File: src/rtl/booth_mult_seq.sv
`default_nettype none
// ============================================================================
//  Module   : booth_mult_seq
//  Purpose  : Radix-2 Booth sequential signed multiplier. Control FSM,
//             iteration counter and add/shift datapath in one block.
//             One Booth step (add/sub + arithmetic shift) per clock,
//             start/ready handshake, valid held until the next start.
//  Revision : 1.0 - initial release
// ============================================================================
module booth_mult_seq #(
    parameter int WIDTH = 8
) (
    input  logic                 clk,
    input  logic                 rst,
    input  logic                 start,
    input  logic [WIDTH-1:0]     multiplicand,
    input  logic [WIDTH-1:0]     multiplier,
    output logic                 ready,
    output logic                 busy,
    output logic                 valid,
    output logic [2*WIDTH-1:0]   product,
    output logic                 op_sub,
    output logic                 op_add
);

    localparam int c_CNT_W = $clog2(WIDTH + 1);

    typedef enum logic [1:0] {
        S_IDLE = 2'd0,
        S_CALC = 2'd1,
        S_DONE = 2'd2
    } state_t;

    state_t               r_state;
    state_t               w_state_nxt;

    // A and M carry one extra sign bit so that subtracting M = -2^(WIDTH-1)
    // can never overflow the accumulator.
    logic [WIDTH:0]       r_a;
    logic [WIDTH-1:0]     r_q;
    logic                 r_q1;
    logic [WIDTH:0]       r_m;
    logic [c_CNT_W-1:0]   r_count;

    logic                 w_load;
    logic                 w_step;
    logic [WIDTH:0]       w_sum;
    logic [1:0]           w_pair;

    assign w_pair  = {r_q[0], r_q1};
    assign product = {r_a[WIDTH-1:0], r_q};

    // Booth add/subtract selected by the current {Q[0], q_1} pair
    always_comb begin
        w_sum = r_a;
        case (w_pair)
            2'b01:   w_sum = r_a + r_m;
            2'b10:   w_sum = r_a - r_m;
            default: w_sum = r_a;
        endcase
    end

    // State register
    always_ff @(posedge clk or posedge rst) begin
        if (rst) begin
            r_state <= S_IDLE;
        end else begin
            r_state <= w_state_nxt;
        end
    end

    // Next-state decode, handshake outputs and datapath controls
    always_comb begin
        w_state_nxt = r_state;
        ready       = 1'b0;
        busy        = 1'b0;
        valid       = 1'b0;
        w_load      = 1'b0;
        w_step      = 1'b0;
        op_add      = 1'b0;
        op_sub      = 1'b0;
        case (r_state)
            S_IDLE: begin
                ready = 1'b1;
                if (start) begin
                    w_load      = 1'b1;
                    w_state_nxt = S_CALC;
                end
            end
            S_CALC: begin
                busy   = 1'b1;
                w_step = 1'b1;
                op_add = (w_pair == 2'b01);
                op_sub = (w_pair == 2'b10);
                // The step that takes the counter from 1 to 0 is the last one
                if (r_count == c_CNT_W'(1)) begin
                    w_state_nxt = S_DONE;
                end
            end
            S_DONE: begin
                ready = 1'b1;
                valid = 1'b1;
                if (start) begin
                    w_load      = 1'b1;
                    w_state_nxt = S_CALC;
                end
            end
            default: begin
                w_state_nxt = S_IDLE;
            end
        endcase
    end

    // Operand load on an accepted start, otherwise one Booth step per CALC cycle
    always_ff @(posedge clk or posedge rst) begin
        if (rst) begin
            r_a     <= '0;
            r_q     <= '0;
            r_q1    <= 1'b0;
            r_m     <= '0;
            r_count <= '0;
        end else if (w_load) begin
            r_a     <= '0;
            r_q     <= multiplier;
            r_q1    <= 1'b0;
            r_m     <= {multiplicand[WIDTH-1], multiplicand};
            r_count <= c_CNT_W'(WIDTH);
        end else if (w_step) begin
            // Arithmetic right shift of {A, Q, q_1} applied to the new A
            r_a     <= {w_sum[WIDTH], w_sum[WIDTH:1]};
            r_q     <= {w_sum[0], r_q[WIDTH-1:1]};
            r_q1    <= r_q[0];
            r_count <= r_count - c_CNT_W'(1);
        end
    end

endmodule
`default_nettype wire

File: config.mk
export PLATFORM = asap7
export DESIGN_NAME = booth_mult_seq
export DESIGN_NICKNAME = d
export VERILOG_FILES = /design/src/rtl/booth_mult_seq.sv
export SDC_FILE = /design/constraint.sdc
export NUM_CORES = 1
export LEC_CHECK = 0
export ABC_CLOCK_PERIOD_IN_PS = 400
export BUFFER_PORTS_ARGS = -buffer_cell BUFx2_ASAP7_75t_R
export CAP_MARGIN = 10
export CORE_UTILIZATION = 45
export CORNER = TC
export DETAILED_ROUTE_END_ITERATION = 16
export MAX_ROUTING_LAYER = M5
export PLACE_DENSITY = 0.75
export SYNTH_ARGS = -nofsm -noshare
export SYNTH_HDL_FRONTEND = slang
export SYNTH_SLANG_ARGS = --single-unit
export TNS_END_PERCENT = 10
File: constraint.sdc
# times in ps, capacitances in fF
create_clock -name clk -period 400 [get_ports clk]
set_input_delay 20 -clock clk [delete_from_list [all_inputs] [get_ports clk]]
set_output_delay 20 -clock clk [all_outputs]
set_load 5 [all_outputs]
; Yosys cells after proc, flatten, opt, wreduce, memory -nomap -nowiden
; Cells that the tools add are included.
[totals]
regBits = 32
inputBits = 19
out_inout_bits = 21
wordCells = 39
[classes]
addsub = 3
eq_ne = 7
mux = 19
n_reduce_logical = 4
[op_table]
columns = op, count
row1 = two-way mux 9 bit, 2
row2 = case mux 9 bit (2 select lines), 1
row3 = two-way mux 8 bit, 2
row4 = adder 9 bit, 1
row5 = two-way mux 1 bit, 9
row6 = subtractor 9 bit, 1
row7 = two-way mux 4 bit, 2
row8 = == test 2 x 1 -> 1 bit (second input constant), 2
row9 = == test 2 bit (second input constant), 2
row10 = == test 4 x 1 -> 1 bit (second input constant), 1
row11 = two-way mux 2 bit, 2
row12 = case mux 2 bit (2 select lines), 1
row13 = subtractor 4 x 1 -> 4 bit (second input constant), 1
row14 = logical NOT 2 bit, 1
row15 = != test 2 x 1 -> 1 bit (second input constant), 1
row16 = != test 2 bit (second input constant), 1
row17 = AND reduction 2 bit, 1
row18 = nonzero test 2 bit, 1
row19 = OR reduction 2 bit, 1

; Longest topological paths before layout
; Gate-level depths: netlist of run 1.
[depth]
ltp_word = 4
mapped_depth = 12
ltp_nobuf = 11

; Least setup slack after synthesis of run 1
; OpenSTA, ideal clock, no wires.
[synth_timing]
path_kind = register to register
start = reg r_q[0]
end = reg r_a[4]
setup_ps = 25.2
arrival_time_ps = 382.9
required_time_ps = 374.8
slack_ps = -8.2
path_stages_with_launch = 13
n_path_buf = 1
period_less_slack_ps = 408.2
path_cell_list = DFFASRHQNx1 BUFx6f INVx8 AO21x1 XNOR2x2 FAx1 FAx1 AO22x1 AO22x2 NAND3x1 AND3x1 XNOR2x2 OAI22x1
[synth_between]
elab_chain_len = 4
elab_cells_between_ends = 5
[synth_rtl]
columns = element, line
row1 = "start, declared", 40  ; logic [WIDTH-1:0] r_q;
row2 = "start signal, assigned", 124  ; r_q <= multiplier;
row3 = "start signal, assigned", 131  ; r_q <= {w_sum[0], r_q[WIDTH-1:1]};
row4 = == test 2 bit or == test 2 x 1 -> 1 bit (tied branches), 56  ; case (w_pair)
row5 = case mux 9 bit (2 select lines) *, 56
row6 = two-way mux 9 bit *, 128  ; end else if (w_step) begin
row7 = two-way mux 9 bit *, 122  ; end else if (w_load) begin
row8 = "end signal, assigned", 130  ; r_a <= {w_sum[WIDTH], w_sum[WIDTH:1]};
row9 = "end, declared", 39  ; logic [WIDTH:0] r_a;
; Every way passes the cells marked *; elsewhere a longest branch is shown, timed or not. The select of a mux whose other input is x is not followed.
; A chain may end at the register's enable or synchronous reset.

; Worst setup path after layout of run 1
; Same ends and word-level chain as after synthesis.

==> results of run 1 <==
-- cells in the mapped netlist, types with 7 or more instances --
library cell  count  area, µm²
NOR2x1           13       1.14
DFFASRHQNx1      31       11.8
BUFx2             9      0.656
INVx1            29       1.27
AO21x1           17       1.49
OR3x1             7      0.612
XNOR2x2           7       1.12
NAND2x1          13       1.14
AO221x1           7       1.02
OA21x2           17       1.74
AND2x2           11      0.962
OR2x2             8      0.700
AND3x1            7      0.612
-- metal layers --
| metal | GRT usage [%] | vias up | part of all wire [%] |
|---|---|---|---|
| M5 | 1.35 | 0 | 2.4 |
| M6 | - | 0 | 0 |
| M1 | - | 921 | - |
| M2 | 17.4 | 1340 | 39 |
| M7 | - | - | 0 |
| M3 | 14.2 | 147 | 50 |
| M4 | 2.12 | 23 | 9.0 |
-- cell usage in the layout, fill, tap and decap left out, drive strengths merged, types with 3 or more instances in the layout --
cell       instances
BUF               71
DFFASRHQN         31
TIEHI             31
INV               31
OA21              17
AO21              17
NAND2             13
NOR2              13
AND2              12
OR2                9
AO221              8
XNOR2              8
OR3                7
AND3               7
OAI22              5
XOR2               5
AO32               4
AOI21              4
OAI21              3
AND4               3
OR4                3
AO22               3
-- final timing paths --
path                          end  slack (ps)  depth (start not counted)
setup / recovery           r_a[4]          -8                         11
hold / removal             r_q[7]           3                          3
setup reg to reg           r_a[4]          -8                         11
hold reg to reg            r_a[2]          64                          1
max in group asynchronous  r_a[1]         353                          4
min in group asynchronous  r_a[5]          13                          4
-- sequential cells by signal (all words and copies together) (netlist names) --
signal	cells
r_q1	1
r_q	8
r_count	4
r_a	8
r_state	2
r_m	8
-- per-stage QoR --
step | setup WS, ps | cells
after detailed placement | -6.14 | 351
final | -7.60 | 378
after global placement | -2.07 | 351
after CTS | -5.43 | 373
after global routing | -17.8 | 378
after floorplan | -8.15 | 257
-- critical path, stage by stage, from the launching register on --
cell	delay (ps)
DFFASRHQNx1	86
INVx8	13
AO21x1	20
XNOR2x2	37
FAx1	37
FAx1	35
AO22x1	35
AO22x2	32
NAND3x1	14
AND3x1	28
XNOR2x2	37
OAI22x1	13
-- area by class of cell --
class                   count  area (µm²)  area share, %
flip-flops and latches     31        11.8           30.1
tie cells                  31        1.36           3.47
well taps                  60        1.75           4.48
inverters                  30        1.41           3.62
multi-input cells         154        17.2           44.1
clock buffers               7       0.714           1.83
repair buffers             64        4.77           12.2
clock inverters             1      0.0875          0.224
-- cell families after synthesis --
kind of cell,after synthesis,share of synthesized area [%]
and+or+nand+nor,69,20.4
AOI/OAI and AO/OA,68,25.5
buffers and inverters,41,7.62
DFF,31,37.4
xor gates and xnor gates,13,6.69
adders and majority gates,4,2.14
other,1,0.139
-- what timing repair did --
action,in CTS,in global routing
hold endpoints to repair,21,4
hold buffers,14,4
setup buffers,0,1
pin swaps,5,1
setup endpoints to repair,2,2
==> impl_metrics.toml, run 1 <==
[timing]
hold_ws_ps = 3.02
skew_ps = 4.87
fmax_mhz = 2450
setup_viol = 2
period_share_pct = 102
setup_slack_ps = -7.60
slew_headroom_pct = 41.4
maxSlewViolCount = 0
worst_pin_slew_ps = 187
min_period_ps = 408
rsz0062_at_grt = "true"
tns_ps = -9.82
hold_viol = 0

[setup_path]
critPathKind = "register to register"
worstSetupEndpointType = "register"
required_ps = 432
worstPathArrival_ps = 439
rr_startpoint = "r_q[0]"
critPathMaxFanout = 4
start_kind = "register"
crit_start = "r_q[0]"

[clock_network]
cts_max_level = 2
cts_tree = "built"
clkSinkCount = 31
clk_pin_slew_worst_paths_ps = 30
cts-resized-gates = 0
cts_buffers = 5
clock_latency_ps = 52
cts-root-buf = "BUFx2"
cts_buffer_depth = 2

[outcome]
status = "finished with violations"
violations = "setup timing"

[final_layout]
layout-drive-gt1-share_pct = 41.5
finish.utilization_pct = 58.0
area_growth_pct = 24.4
fin_area_um2 = 39.0
antenna_cells = 0
final_nets = 338
fill_cells = 362

[synthesis]
seq_area_frac_synth_pct = 37.4
ys_seq_elements = 31
async_flop_share_pct = 100
syn_avg_cell_area_um2 = 0.138
syn_area_um2 = 31.4
yosysUniqueCellTypes = 38
netlist_instances = 227
ys_warn_count = 1
ys.flop_type = "DFFASRHQNx1"

[placement]
hpwl_um = 470
placed_cell_area_um2 = 36.8
gp_congestion = 0.664
port_buffers = 39

[grt]
grt_max_degree = 32
grt_usage_pct = 9.39
grt_pass1_wl_um = 1010
grt_pass1_vias = 2139
gr-total-overflow = 0

[detailed_routing]
dr_wl_m4_um = 57
dr.first_iter.drc_count = 53
drtPass1Iterations = 3
vias = 2431
ant_nets = 0
wl_m3_um = 315
wl_per_cell_um = 1.67
drc = 0
via_per_inst = 6.43
wl_m2_um = 244
finalWirelength_um = 633

[floorplanning]
die_area_um2 = 107
die_h_um = 10.4
rows = 30
start_util_pct = 46.6
die_w_um = 10.4
io_pins = 40
core-area_um2 = 67.4

[job]
drv_cap = 0

[worst_hold_path]
hold_start = "multiplier[7]"
hold_class = "input port to register"
Power of run 1 is not shown: default switching activity piles up to over one toggle a cycle in this logic, so the estimate is an artifact.
==> run 2, diff against run 1 <==
CELL_PAD_IN_SITES_DETAIL_PLACEMENT = 0   (was not set)
CELL_PAD_IN_SITES_GLOBAL_PLACEMENT = 1   (was not set)
CORE_UTILIZATION = 41   (was 45)
PLACE_DENSITY = 0.83   (was 0.75)
==> run 2 against run 1 <==
  * Register-to-register slack improved by 2 ps
  * Hold slack improved by 0.70 ps
  * Global-route usage fell by 0.28 points
  * The flow still finishes with violations (setup timing)
  * Utilization fell by 5.5 points
  * Via count fell by 2.8%
  * Design area rose by 0.86%
  * Critical path type unchanged
  * Die area rose by 7.8%
  * Sequential share of layout area fell by 0.26 points
  * Non-clock buffer count rose by 3
  * Critical path depth did not move
  * Fmax rose by 0.42%
  * Wire length rose by 0.16%
==> impl_metrics.toml, run 2 (synthesized netlist as in run 1, its figures left out) <==
[grt]
grt_pass1_vias = 2246
grt_max_degree = 32
gr-total-overflow = 0
grt_usage_pct = 9.11
grt_pass1_wl_um = 1010

[clock_network]
clk_pin_slew_worst_paths_ps = 33
cts_buffers = 5
cts_tree = "built"
cts-root-buf = "BUFx2"
cts_max_level = 2
postCtsSetupRepairBufs = 0
clock_latency_ps = 52
cts_buffer_depth = 2
clkSinkCount = 31

[timing]
slew_headroom_pct = 42.1
skew_ps = 4.39
setup_viol = 1
fmax_mhz = 2460
hold_ws_ps = 3.73
min_period_ps = 406
worst_pin_slew_ps = 185
period_share_pct = 101
rsz0062_at_grt = "true"
setup_slack_ps = -5.89
hold_viol = 0
maxSlewViolCount = 0

[detailed_routing]
ant_nets = 0
wl_per_cell_um = 1.65
finalWirelength_um = 634
drtPass1Iterations = 4
dr.first_iter.drc_count = 74
wl_m3_um = 332
wl_m2_um = 224
via_per_inst = 6.14
vias = 2363
dr_wl_m4_um = 45
drc = 0

[job]
drv_cap = 0

[floorplanning]
die_w_um = 10.8
io_pins = 40
core-area_um2 = 75.1
die_h_um = 10.8
start_util_pct = 41.8
rows = 32
die_area_um2 = 116

[setup_path]
worstSetupEndpointType = "register"
critPathMaxFanout = 4
critPathKind = "register to register"
required_ps = 431
worstPathArrival_ps = 437
start_kind = "register"
rr_startpoint = "r_q[0]"
crit_start = "r_q[0]"

[final_layout]
final_nets = 341
antenna_cells = 0
reg_top3 = "r_a x8, r_m x8, r_q x8"
final_common_cell = "BUFx2"
layout-drive-gt1-share_pct = 42.4
area_growth_pct = 25.5
layout_common_cells = "BUFx2, DFFASRHQNx1, TIEHIx1, INVx1"
finish.utilization_pct = 52.4
fill_cells = 416

[outcome]
violations = "setup timing"
status = "finished with violations"

[placement]
hpwl_um = 464
dp_slack_ps = -7.44
gp_congestion = 0.613
port_buffers = 39

[worst_hold_path]
hold_class = "input port to register"
hold_start = "start"
run 2: changes by cell type in the layout (fill, tap and decap cells not counted):
| cell | previous run | this run |
|---|---|---|
| BUFx2 | 62 | 66 |
| BUFx3 | 7 | 6 |
| INVx1 | 29 | 28 |
| INVx2 | 0 | 1 |
run 2: layer usage:
metal  GRT usage (%)  share of wire (%)  vias to the layer above
M1                 -                  -                      927
M2              14.5                 35                     1277
M3              14.8                 52                      123
M4              1.65                7.1                       36
M5              3.09                5.2                        0
M6                 -                  0                        0
M7                 -                  0                        -
run 2: timing repair:
action	4_1_cts	5_1_grt
endpoints found under the hold margin	47	5
endpoints found under the setup margin	2	2
cloned	0	0
pin swaps	5	3
hold buffers	17	5
resized for setup	0	1
run 2: layout make-up:
type	count	area [µm²]	share of cell area [%]
clock buffers	7	0.714	1.81
clock inverters	1	0.0875	0.222
inverters	30	1.43	3.63
multi-input cells	154	17.2	43.7
flip-flops and latches	31	11.8	29.8
well taps	64	1.87	4.74
tie cells	31	1.36	3.44
repair buffers	67	4.97	12.6
run 2: worst max-delay path: stages, from the launching register on:
cell         delay, ps
DFFASRHQNx1         87
INVx8               13
AO21x1              20
XNOR2x2             37
FAx1                33
FAx1                37
AO22x1              33
AO22x2              33
NAND3x1             15
AND3x1              28
XNOR2x2             37
OAI22x1             14
run 2: metrics by stage:
step / std cells / cell area [µm²] / TNS, ps
finish: 385 / 39.4 / -5.89
global route: 385 / 39.4 / -18.3
CTS: 380 / 39.0 / -20.5
detailed placement: 355 / 37.0 / -7.44
global placement: 355 / 37.0 / -3.17
floorplan: 257 / 32.7 / -8.15
run 2: final timing paths:
| path | cells after the start | endpoint | slack, ps |
|---|---|---|---|
| min in group asynchronous | 4 | r_count[1] | 14 |
| hold / removal | 4 | r_state[1] | 4 |
| hold reg to reg | 1 | r_a[0] | 62 |
| setup reg to reg | 11 | r_a[4] | -6 |
| max in group asynchronous | 4 | r_a[4] | 358 |
| setup / recovery | 11 | r_a[4] | -6 |
Power of run 2 is left out for the same reason.
==> run 3, diff against run 2 <==
CORE_UTILIZATION = 35   (was 41)
PLACE_DENSITY = 0.74   (was 0.83)
==> run 3 against run 2 <==
  * Utilization fell by 6.5 points
  * Wire length up 6.2%
  * Highest routed layer unchanged
  * Critical path depth unchanged
  * Clock skew grew 0.18 ps
  * Critical path type unchanged
  * Non-clock buffer count is 1 higher
  * Sequential cell count stayed put
  * Hold slack improved by 1.4 ps
  * Register-to-register slack better by 3 ps
  * Worst setup slack better by 3.1 ps
  * The flow still finishes with violations (setup timing)
==> impl_metrics.toml, run 3 (synthesized netlist as in run 1, its figures left out) <==
[outcome]
status = "finished with violations"
violations = "setup timing"

[setup_path]
required_ps = 434
slowest_delay_ps = 87
worstPathArrival_ps = 437
cp_slowest_cell = "DFFASRHQNx1"
start_kind = "register"
worstSetupEndpointType = "register"
critPathKind = "register to register"
critical_path.cell_chain = "INVx8 > AO21x1 > XNOR2x2 > FAx1 > FAx1 > AO22x1 > AO22x2 > NAND3x1 > AND3x1 > XNOR2x2 > OAI22x1"
critPathMaxFanout = 4

[final_layout]
layout-drive-gt1-share_pct = 42.5
layout_common_cells = "BUFx2, DFFASRHQNx1, TIEHIx1, INVx1"
antenna_cells = 0
final_common_cell = "BUFx2"
area_growth_pct = 26.1
finalNonFillerCells = 390
reg_top3 = "r_a x8, r_m x8, r_q x8"
final_nets = 342

[clock_network]
clock_latency_ps = 52
cts-root-buf = "BUFx2"
cts_tree = "built"
cts_buffers = 5
clkSinkCount = 31
clk_pin_slew_worst_paths_ps = 33
cts_max_level = 2
cts_buffer_depth = 2

[timing]
slew_headroom_pct = 41.6
setup_viol = 1
setup_slack_ps = -2.82
rsz0062_at_grt = "true"
worst_pin_slew_ps = 187
hold_viol = 0
hold_ws_ps = 5.11
min_period_ps = 403
tns_ps = -2.82
period_share_pct = 101
maxSlewViolCount = 0
fmax_mhz = 2480
skew_ps = 4.57

[floorplanning]
rows = 34
die_h_um = 11.5
core-area_um2 = 86.3
start_util_pct = 36.4
io_pins = 40
die_w_um = 11.5
die_area_um2 = 132

[grt]
grt_pass1_wl_um = 1100
grt_max_degree = 32
grt_pass1_vias = 2288
grt_usage_pct = 8.29
gr-total-overflow = 0

[detailed_routing]
via_per_inst = 6.13
dr.first_iter.drc_count = 70
drc = 0
ant_nets = 0
drtPass1Iterations = 3
vias = 2392
wl_per_cell_um = 1.73
finalWirelength_um = 673

[placement]
hpwl_um = 489
port_buffers = 39
dp_cells = 359
dp_slack_ps = -8.08
gp_congestion = 0.596

[worst_hold_path]
hold_class = "input port to register"

[job]
drv_cap = 0
==> run 3: cell types whose count changed in the layout (fill, tap and decap cells not counted) <==
cell   previous run  this run
BUFx3             6         7
==> run 3: per-stage QoR <==
step                util (%)  cell area [µm²]
CTS                     45.6             39.4
floorplan                  -             32.7
global placement        43.0             37.1
detailed placement      43.0             37.1
global route            45.9             39.6
finish                  45.9             39.6
==> run 3: worst paths after layout <==
| kind | to | depth (start not counted) | start | slack, ps |
|---|---|---|---|---|
| worst max-delay path | r_a[4] | 11 | r_q[0] | -3 |
| worst min-delay path | r_state[1] | 4 | start | 5 |
| worst max register to register | r_a[4] | 11 | r_q[0] | -3 |
| worst min register to register | r_a[0] | 1 | r_a[0] | 64 |
| max in group asynchronous | r_a[5] | 4 | rst | 355 |
| min in group asynchronous | r_count[3] | 4 | rst | 14 |
==> run 3: critical path: cells and delay by family (launching register included) <==
kind                       cells  cell delay, ps
DFF                            1              87
buffers and inverters          1              13
and+or+nand+nor                2              42
xor gates and xnor gates       2              73
AOI/OAI and AO/OA              4             100
adders and majority gates      2              69
==> run 3: layout make-up <==
class	count	area [µm²]
Clock buffer	7	0.714
Inverter	30	1.43
Clock inverter	1	0.0875
Tap cell	68	1.98
Fill cell	460	46.7
Tie cell	31	1.36
Sequential cell	31	11.8
Multi-Input combinational cell	154	17.2
Timing Repair Buffer	68	5.06
==> run 3: per-layer routing <==
| layer | vias up | global-route usage (%) | share of wire (%) | wire, µm |
|---|---|---|---|---|
| M4 | 31 | 2.01 | 6.1 | 41 |
| M7 | - | - | 0 | 0 |
| M1 | 929 | - | - | - |
| M6 | 0 | - | 0 | 0 |
| M2 | 1333 | 14.7 | 41 | 279 |
| M5 | 0 | 1.71 | 3.4 | 23 |
| M3 | 99 | 12.6 | 49 | 328 |
==> run 3: what timing repair did <==
item                                    4_1_cts  5_1_grt
pin swaps                                     5        1
endpoints found under the setup margin        2        3
cloned                                        0        0
hold endpoints to repair                     48        3
setup buffers                                 1        0
hold buffers                                 19        3
resized for setup                             1        0
Power of run 3 is left out for the same reason.
